## config.mk

```make
export PLATFORM = ihp-sg13g2
export DESIGN_NAME = bcd_display_ctrl
export DESIGN_NICKNAME = d
export VERILOG_FILES = /design/src/rtl/bcd_display_ctrl.sv
export SDC_FILE = /design/constraint.sdc
export NUM_CORES = 1
export LEC_CHECK = 0
export ABC_AREA = 0
export BUFFER_PORTS_ARGS = -buffer_cell sg13g2_buf_2
export CORE_MARGIN = 30
export CORE_UTILIZATION = 40
export CTS_CLUSTER_SIZE = 4
export DETAILED_ROUTE_END_ITERATION = 7
export PLACE_DENSITY_LB_ADDON = 0.2
export SYNTH_ARGS = -nofsm -noshare
export SYNTH_HDL_FRONTEND = slang
export SYNTH_SLANG_ARGS = --single-unit
```

## constraint.sdc

```tcl
create_clock -name Clock -period 0.8 [get_ports Clock]
set_input_delay 0.08 -clock Clock [delete_from_list [all_inputs] [get_ports Clock]]
set_output_delay 0.08 -clock Clock [all_outputs]
set_load 0.03 [all_outputs]
```

## src/rtl/bcd_display_ctrl.sv

```systemverilog
// Sequenced binary-to-BCD converter (double-dabble) driving three held
// 7-segment digits with optional leading-zero blanking.
module bcd_display_ctrl #(
  parameter int WIDTH = 8
) (
  input  logic             Clock,
  input  logic             Resetn,
  input  logic             start,
  input  logic [WIDTH-1:0] bin,
  input  logic             blank_lz,
  output logic             busy,
  output logic             done,
  output logic [11:0]      bcd,
  output logic [6:0]       HEX0,
  output logic [6:0]       HEX1,
  output logic [6:0]       HEX2
);

  localparam int SRW = 12 + WIDTH;
  localparam int CW  = $clog2(WIDTH + 1);

  typedef enum logic [1:0] {
    IDLE,
    SHIFT,
    LOAD
  } state_t;

  state_t          r_state;
  state_t          w_next;
  logic [SRW-1:0]  r_sr;
  logic [SRW-1:0]  w_adj;
  logic [CW-1:0]   r_cnt;
  logic [11:0]     r_bcd;
  logic            r_done;
  logic            w_h_blank;
  logic            w_t_blank;

  always_comb begin
    w_next = r_state;
    case (r_state)
      IDLE:    if (start) w_next = SHIFT;
      SHIFT:   if (r_cnt == CW'(WIDTH - 1)) w_next = LOAD;
      LOAD:    w_next = IDLE;
      default: w_next = IDLE;
    endcase
  end

  // Add-3 correction on each BCD nibble; the shift happens in the register.
  always_comb begin
    w_adj = r_sr;
    for (int unsigned i = 0; i < 3; i++) begin
      if (r_sr[WIDTH + 4*i +: 4] >= 4'd5)
        w_adj[WIDTH + 4*i +: 4] = r_sr[WIDTH + 4*i +: 4] + 4'd3;
    end
  end

  always_ff @(posedge Clock or negedge Resetn) begin
    if (!Resetn) begin
      r_state <= IDLE;
      r_sr    <= '0;
      r_cnt   <= '0;
      r_bcd   <= '0;
      r_done  <= 1'b0;
    end else begin
      r_state <= w_next;
      r_done  <= 1'b0;
      case (r_state)
        IDLE: begin
          if (start) begin
            r_sr  <= {12'd0, bin};
            r_cnt <= '0;
          end
        end
        SHIFT: begin
          r_sr  <= w_adj << 1;
          r_cnt <= r_cnt + CW'(1);
        end
        LOAD: begin
          r_bcd  <= r_sr[SRW-1:WIDTH];
          r_done <= 1'b1;
        end
        default: ;
      endcase
    end
  end

  function automatic logic [6:0] seg7(input logic [3:0] d);
    case (d)
      4'd0:    seg7 = 7'b0111111;
      4'd1:    seg7 = 7'b0000110;
      4'd2:    seg7 = 7'b1011011;
      4'd3:    seg7 = 7'b1001111;
      4'd4:    seg7 = 7'b1100110;
      4'd5:    seg7 = 7'b1101101;
      4'd6:    seg7 = 7'b1111101;
      4'd7:    seg7 = 7'b0000111;
      4'd8:    seg7 = 7'b1111111;
      4'd9:    seg7 = 7'b1101111;
      default: seg7 = 7'b0000000;
    endcase
  endfunction

  assign w_h_blank = blank_lz && (r_bcd[11:8] == 4'd0);
  assign w_t_blank = w_h_blank && (r_bcd[7:4] == 4'd0);

  assign HEX0 = seg7(r_bcd[3:0]);
  assign HEX1 = w_t_blank ? '0 : seg7(r_bcd[7:4]);
  assign HEX2 = w_h_blank ? '0 : seg7(r_bcd[11:8]);

  assign busy = (r_state != IDLE);
  assign done = r_done;
  assign bcd  = r_bcd;

endmodule

```

==> impl_results.md, run 1 <==
* Status: complete, but fails checks
* Failing checks: negative setup slack
* Root Buffer: buf_4
* Starting Density at 41.5%
* Synth Net Count at 274
* Crit path DAT at 0.97 ns
* Max-fanout violation count at 0
* Worst setup path start: bcd[6]$_DFFE_PN0P_
* Final setup violation count at 41
* Clk buf depth at 2
* Most frequent cells in the layout: buf_1, buf_8, buf_2, o21ai_1, dfrbpq_1
* Critical Path RT at 0.72 ns
* Worst path buffer plus inverter count at 4
* Antenna Nets Post-Route at 0
* CORE AREA at 0.00991 mm2
* Max IR drop VDD at 13300 uV
* Max-slew violations at 0
* Clock-pin transition on the worst setup and hold timing paths at 0.04 ns
* Die area at 0.0260 mm2
* Setup TNS at -4.36 ns
* Post-CTS Hold Buffers at 0
* Area Growth Syn to Fin at 51.0%
* CTS sink count at 39
* Slew HR at 93.8%
* Worst Max-Slew Pin Slew at 0.157 ns
* Min Tclk post-route at 1.05 ns
* Final Hold Vio Count at 0
* Worst-path cell chain: buf_4, buf_8, buf_1, a221oi_1, buf_2
* Post-route insts no fill at 399
* Area of the multi-input gates at 0.00205 mm2
* CTS H-tree depth at 3
* Slowest CP cell: dfrbpq_2
* Post-Syn Area at 0.00411 mm2
* Skew-Pair Late Insertion Delay at 0.23 ns
* Share of cells above drive strength 1 at 40.6%
* GR Overflow Total at 0
* CTS tree: built
* Global-route wire length before repair at 13.4 mm
* Critical Path End Type: output pin
* Post-Place Cells at 346
* Setup Skew at 0.00413 ns
* Placed Area at 0.00486 mm2
* Vias in the first global route at 2197
* Initial antenna violation count at 0
* Synth cell types at 27
* Fill cells at 518
* Cell area after layout at 0.00621 mm2
* Max stage delay on crit path at 0.21 ns
* Worst hold path class: in -> reg
* Pleak at 289 nW
* Worst hold margin at 0.0423 ns
* Yosys warnings at 1
* Post-Route WL at 8.94 mm
* CP startpoint kind: flip-flop
* Diode count at 0
* Num ports at 47
* Rows at 26
* Max-Cap Viols at 0
* Storage cell area at 0.00194 mm2
* Fin crit share at 132%
* Largest net degree at the start of global routing at 9
* Drc violations at 0
* Cts bufs inserted at 9
* Die Y-Extent at 161 um
* Crit Reg-Reg Startpoint: r_state[1]$_DFFE_PN0P_
* Hold_sp: bin[4]
* Commonest non-fill, non-tap cell in the layout: buf_1
* NumNets Final at 407
* Peak Freq at 950 MHz
* Starting DRC count in detailed routing at 132
* Crit path max-delay family: buffers and inverters
* Drt first pass iters at 4
* Tapcell count at 0
* Gr usage total at 4.51%
* Port bufs at 46
* DIE WIDTH at 161 um
* Vias per inst at 5.52
* Max FO, Critical Path at 6
* RSZ-0062 raised after global routing: true
* Post-Syn Area per Cell at 15.7 um2
* Final GP Congestion at 0.510
* Gate count after technology mapping at 262
* #FFs+latches synth at 39
* Kind of critical path: reg -> out
* Via Count at 2202
* Final worst slack at -0.252 ns
* DP HPWL at 6.06 mm
* Register area share after synthesis at 46.5%
* Drt wl/cell at 22.4 um
* Pwr Density at 1870 mW/mm2
[final timing paths]
path                            slack, ns                    to  cells past startpoint
worst max-delay path                -0.25               HEX1[1]                      5
worst min-delay path                 0.04   r_sr[4]$_DFFE_PN0P_                      3
worst max register to register      -0.09  r_sr[19]$_DFFE_PN0P_                      6
worst min register to register       0.28   r_sr[5]$_DFFE_PN0P_                      2
max in group asynchronous            0.46    bcd[9]$_DFFE_PN0P_                      3
min in group asynchronous            0.09   r_sr[4]$_DFFE_PN0P_                      1
[power by group]
group	switching, W	internal (W)	total (W)
clock network	0.000448	0.000486	0.000934
registers	0.000487	0.00365	0.00414
logic	0.00308	0.00344	0.00652
total	0.00401	0.00757	0.0116
[layout make-up]
cell class	instances	area share (%)
Clock buffer	14	2.69
Clock inverter	1	0.0877
Inverter	14	1.40
Multi-Input combinational cell	193	33.0
Sequential cell	39	31.2
Timing Repair Buffer	138	31.6
[per-layer routing]
layer,part of all wire (%),track usage [%],routed length [um],up-vias
Metal5,0,0,0,-
Metal4,1.4,0,123,0
Metal3,44,7.35,3890,24
Metal2,55,11.1,4930,980
Metal1,-,-,-,1198
[logic make-up (layout without fill, tap and decap cells)]
family	Yosys count	count (layout)	share of synthesized area (%)
AOI/OAI and AO/OA	76	76	17.7
DFF	39	39	46.5
muxes	14	14	6.18
and+or+nand+nor	98	98	19.8
xor gates and xnor gates	5	5	1.77
buffers and inverters	30	167	8.04
[synthesized netlist by cell type]
cell / instances / area share [%]
a21o_1: 4 / 1.2
dfrbpq_1: 39 / 46
nand2b_1: 15 / 3.3
xnor2_1: 4 / 1.4
nor4_1: 1 / 0.26
mux2_1: 14 / 6.2
nor2_1: 20 / 3.5
a221oi_1: 1 / 0.35
nand2b_2: 1 / 0.35
nor2b_2: 1 / 0.31
buf_4: 5 / 1.8
xor2_1: 1 / 0.35
nand3_1: 8 / 1.8
or2_1: 4 / 0.88
nand3b_1: 1 / 0.31
o21ai_1: 35 / 7.7
nor2b_1: 2 / 0.44
buf_8: 6 / 3.4
nand2_1: 31 / 5.5
inv_1: 14 / 1.9
or2_2: 1 / 0.26
nor3_1: 5 / 1.1
and2_1: 8 / 1.8
a21oi_1: 25 / 5.5
buf_1: 3 / 0.53
buf_2: 2 / 0.44
a22oi_1: 11 / 2.9
[per-stage QoR]
stage	setup slack (ns)	utilization, %	power [W]
floorplan	-0.0729	-	0.00732
global placement	-0.0182	49.1	0.00861
detailed placement	-0.0453	49.1	0.00866
CTS	-0.257	57.8	0.0109
global route	-0.352	62.6	0.0123
finish	-0.252	62.6	0.0116
[registers in the layout (all words and copies together) (netlist names)]
signal / cells
r_state: 2
r_sr: 20
done: 1
r_cnt: 4
bcd: 12
[worst reg2reg max path, stage delays in order (launching register included)]
cell,delay (ns)
dfrbpq_2,0.21
nand2b_2,0.13
buf_8,0.10
buf_16,0.08
nor3_2,0.08
o21ai_1,0.11
nand2_1,0.07
[what timing repair did]
item	in CTS	in global routing
setup buffers	28	13
pin swaps	26	23
endpoints found under the setup margin	49	55
resized for setup	79	54
Power figures use the tool's default switching activity.
==> run 2, diff against run 1 <==
--- a/config.mk
+++ b/config.mk
@@ -11,6 +11,7 @@
 export CORE_UTILIZATION = 40
 export CTS_CLUSTER_SIZE = 4
 export DETAILED_ROUTE_END_ITERATION = 7
+export HOLD_SLACK_MARGIN = 0.05
 export PLACE_DENSITY_LB_ADDON = 0.2
 export SYNTH_ARGS = -nofsm -noshare
 export SYNTH_HDL_FRONTEND = slang
==> run 2 against run 1 <==
Net effect: the flow still finishes with violations (negative setup slack); via count barely moved; largest cell class unchanged; largest power group unchanged; critical path type unchanged; power rose by 0.11%; global-route usage barely moved; flip-flop and latch count did not move.
==> impl_results.md, run 2 (synthesis gave the netlist of run 1 again) <==
* Post-Route WL at 8.97 mm
* Crit path DAT at 0.97 ns
* Psw at 0.00402 W
* Final setup violation count at 41
* Share of cells above drive strength 1 at 40.2%
* Drt wl/cell at 22.3 um
* Starting DRC count in detailed routing at 152
* Dpl ws at -0.0453 ns
* DIE WIDTH at 161 um
* Critical Path RT at 0.72 ns
* Drt first pass iters at 4
* Final worst slack at -0.253 ns
* Max-fanout violation count at 0
* Final Hold Vio Count at 0
* Pwr Density at 1850 mW/mm2
* Fill cells at 511
* Clock-pin transition on the worst setup and hold timing paths at 0.04 ns
* Max-slew violations at 0
* Rows at 26
* Max FO, Critical Path at 6
* WL Metal3 at 3.89 mm
* Worst hold path class: in -> reg
* CTS tree: built
* Vias in the first global route at 2205
* Tapcell count at 0
* NumNets Final at 411
* Max-Cap Viols at 0
* CORE AREA at 0.00991 mm2
* Failing checks: negative setup slack
* Comb pwr share at 56.3%
* Clock share of power at 8.1%
* Post-Place Cells at 346
* Starting Density at 41.5%
* Global-route wire length before repair at 13.5 mm
* Cts bufs inserted at 9
* Antenna Nets Post-Route at 0
* Final GP Congestion at 0.510
* Status: complete, but fails checks
* Slowest CP cell: dfrbpq_2
* Pleak at 287 nW
* Via Count at 2204
* Drc violations at 0
* DP HPWL at 6.06 mm
* Setup Skew at 0.00413 ns
* Fin crit share at 132%
* Worst Max-Slew Pin Slew at 0.161 ns
* Cell area after layout at 0.00627 mm2
* Peak Freq at 950 MHz
* Die area at 0.0260 mm2
* Gr usage total at 4.53%
* CTS H-tree depth at 3
* GR Overflow Total at 0
* Initial antenna violation count at 0
* Largest net degree at the start of global routing at 9
* Kind of critical path: reg -> out
* Port bufs at 46
* Part of the power in registers at 35.7%
* Slew HR at 93.6%
* Worst-path cell chain: buf_4, buf_8, buf_1, a221oi_1, buf_2
* Num ports at 47
* Vias per inst at 5.47
* WL Metal2 at 4.99 mm
* Max stage delay on crit path at 0.21 ns
* Post-route insts no fill at 403
* Die Y-Extent at 161 um
* Clk buf depth at 2
* Switching part of the total at 34.6%
* Top reg by flops: r_sr
* Min Tclk post-route at 1.05 ns
* Setup TNS at -4.35 ns
* Area Growth Syn to Fin at 52.6%
* Max IR drop VDD at 13300 uV
* Critical Path End Type: output pin
* Worst hold margin at 0.0711 ns
* Most frequent cells in the layout: buf_1, buf_8, buf_2, o21ai_1, dfrbpq_1
* Wire length on Metal4 at 86 um
* Placed Area at 0.00486 mm2
* Diode count at 0
* CP startpoint kind: flip-flop
* Skew-Pair Late Insertion Delay at 0.23 ns
* CTS sink count at 39
* Flip-flop count of the largest register after layout at 20
* Root Buffer: buf_4
* RSZ-0062 raised after global routing: true
* Commonest non-fill, non-tap cell in the layout: buf_1
* P_int at 0.00759 W
run 2: cell count changes in the layout (fill, tap and decap cells not counted), sizes merged:
| cell | before | now |
|---|---|---|
| dlygate4sd3 | 0 | 4 |
run 2: repair_timing:
item,4_1_cts,5_1_grt
pin swaps,26,23
setup endpoints to repair,49,55
endpoints found under the hold margin,3,1
setup buffers,28,13
hold buffers,3,1
gates resized for setup,79,54
run 2: path summary, 6_finish.rpt:
check / slack [ns] / startpoint / endpoint / depth (start not counted)
max: -0.25 / bcd[6]$_DFFE_PN0P_ / HEX1[1] / 5
min in group asynchronous: 0.09 / Resetn / r_sr[4]$_DFFE_PN0P_ / 1
max in group asynchronous: 0.46 / Resetn / bcd[9]$_DFFE_PN0P_ / 3
min: 0.07 / bin[7] / r_sr[7]$_DFFE_PN0P_ / 3
max reg2reg: -0.09 / r_state[1]$_DFFE_PN0P_ / r_sr[19]$_DFFE_PN0P_ / 6
min reg2reg: 0.28 / r_sr[5]$_DFFE_PN0P_ / r_sr[5]$_DFFE_PN0P_ / 2
run 2: per-layer routing:
metal / GRT usage [%] / up-vias / share of wire, %
Metal5: 0 / - / 0
Metal4: 0 / 0 / 0.96
Metal3: 7.35 / 18 / 43
Metal2: 11.2 / 981 / 56
Metal1: - / 1205 / -
run 2: layout make-up:
class	count	area (um2)	share of cell area, %
clock inverter	1	5.44	0.0868
inverter	14	87.1	1.39
sequential	39	1940	30.9
multi-input combinational	193	2050	32.6
timing repair buffer	142	2030	32.3
clock buffer	14	167	2.66
run 2: stage by stage:
step | power (W) | util [%]
3_5_place_dp | 0.00866 | 49.1
3_3_place_gp | 0.00861 | 49.1
6_report | 0.0116 | 63.3
2_1_floorplan | 0.00732 | -
5_1_grt | 0.0123 | 63.3
4_1_cts | 0.0109 | 58.3
run 2: critical path, delay by kind of cell (launching register included):
| kind | cells | cell delay, ns |
|---|---|---|
| flops | 1 | 0.21 |
| compound gates | 1 | 0.14 |
| buf+inv | 4 | 0.39 |
run 2: power groups by stage:
stage	clock network [W]	logic, W	registers, W
4_1_cts	0.000960	0.00581	0.00410
3_3_place_gp	0	0.00453	0.00408
3_5_place_dp	0	0.00456	0.00410
5_1_grt	0.00105	0.00703	0.00420
2_1_floorplan	0	0.00311	0.00421
6_report	0.000934	0.00653	0.00414
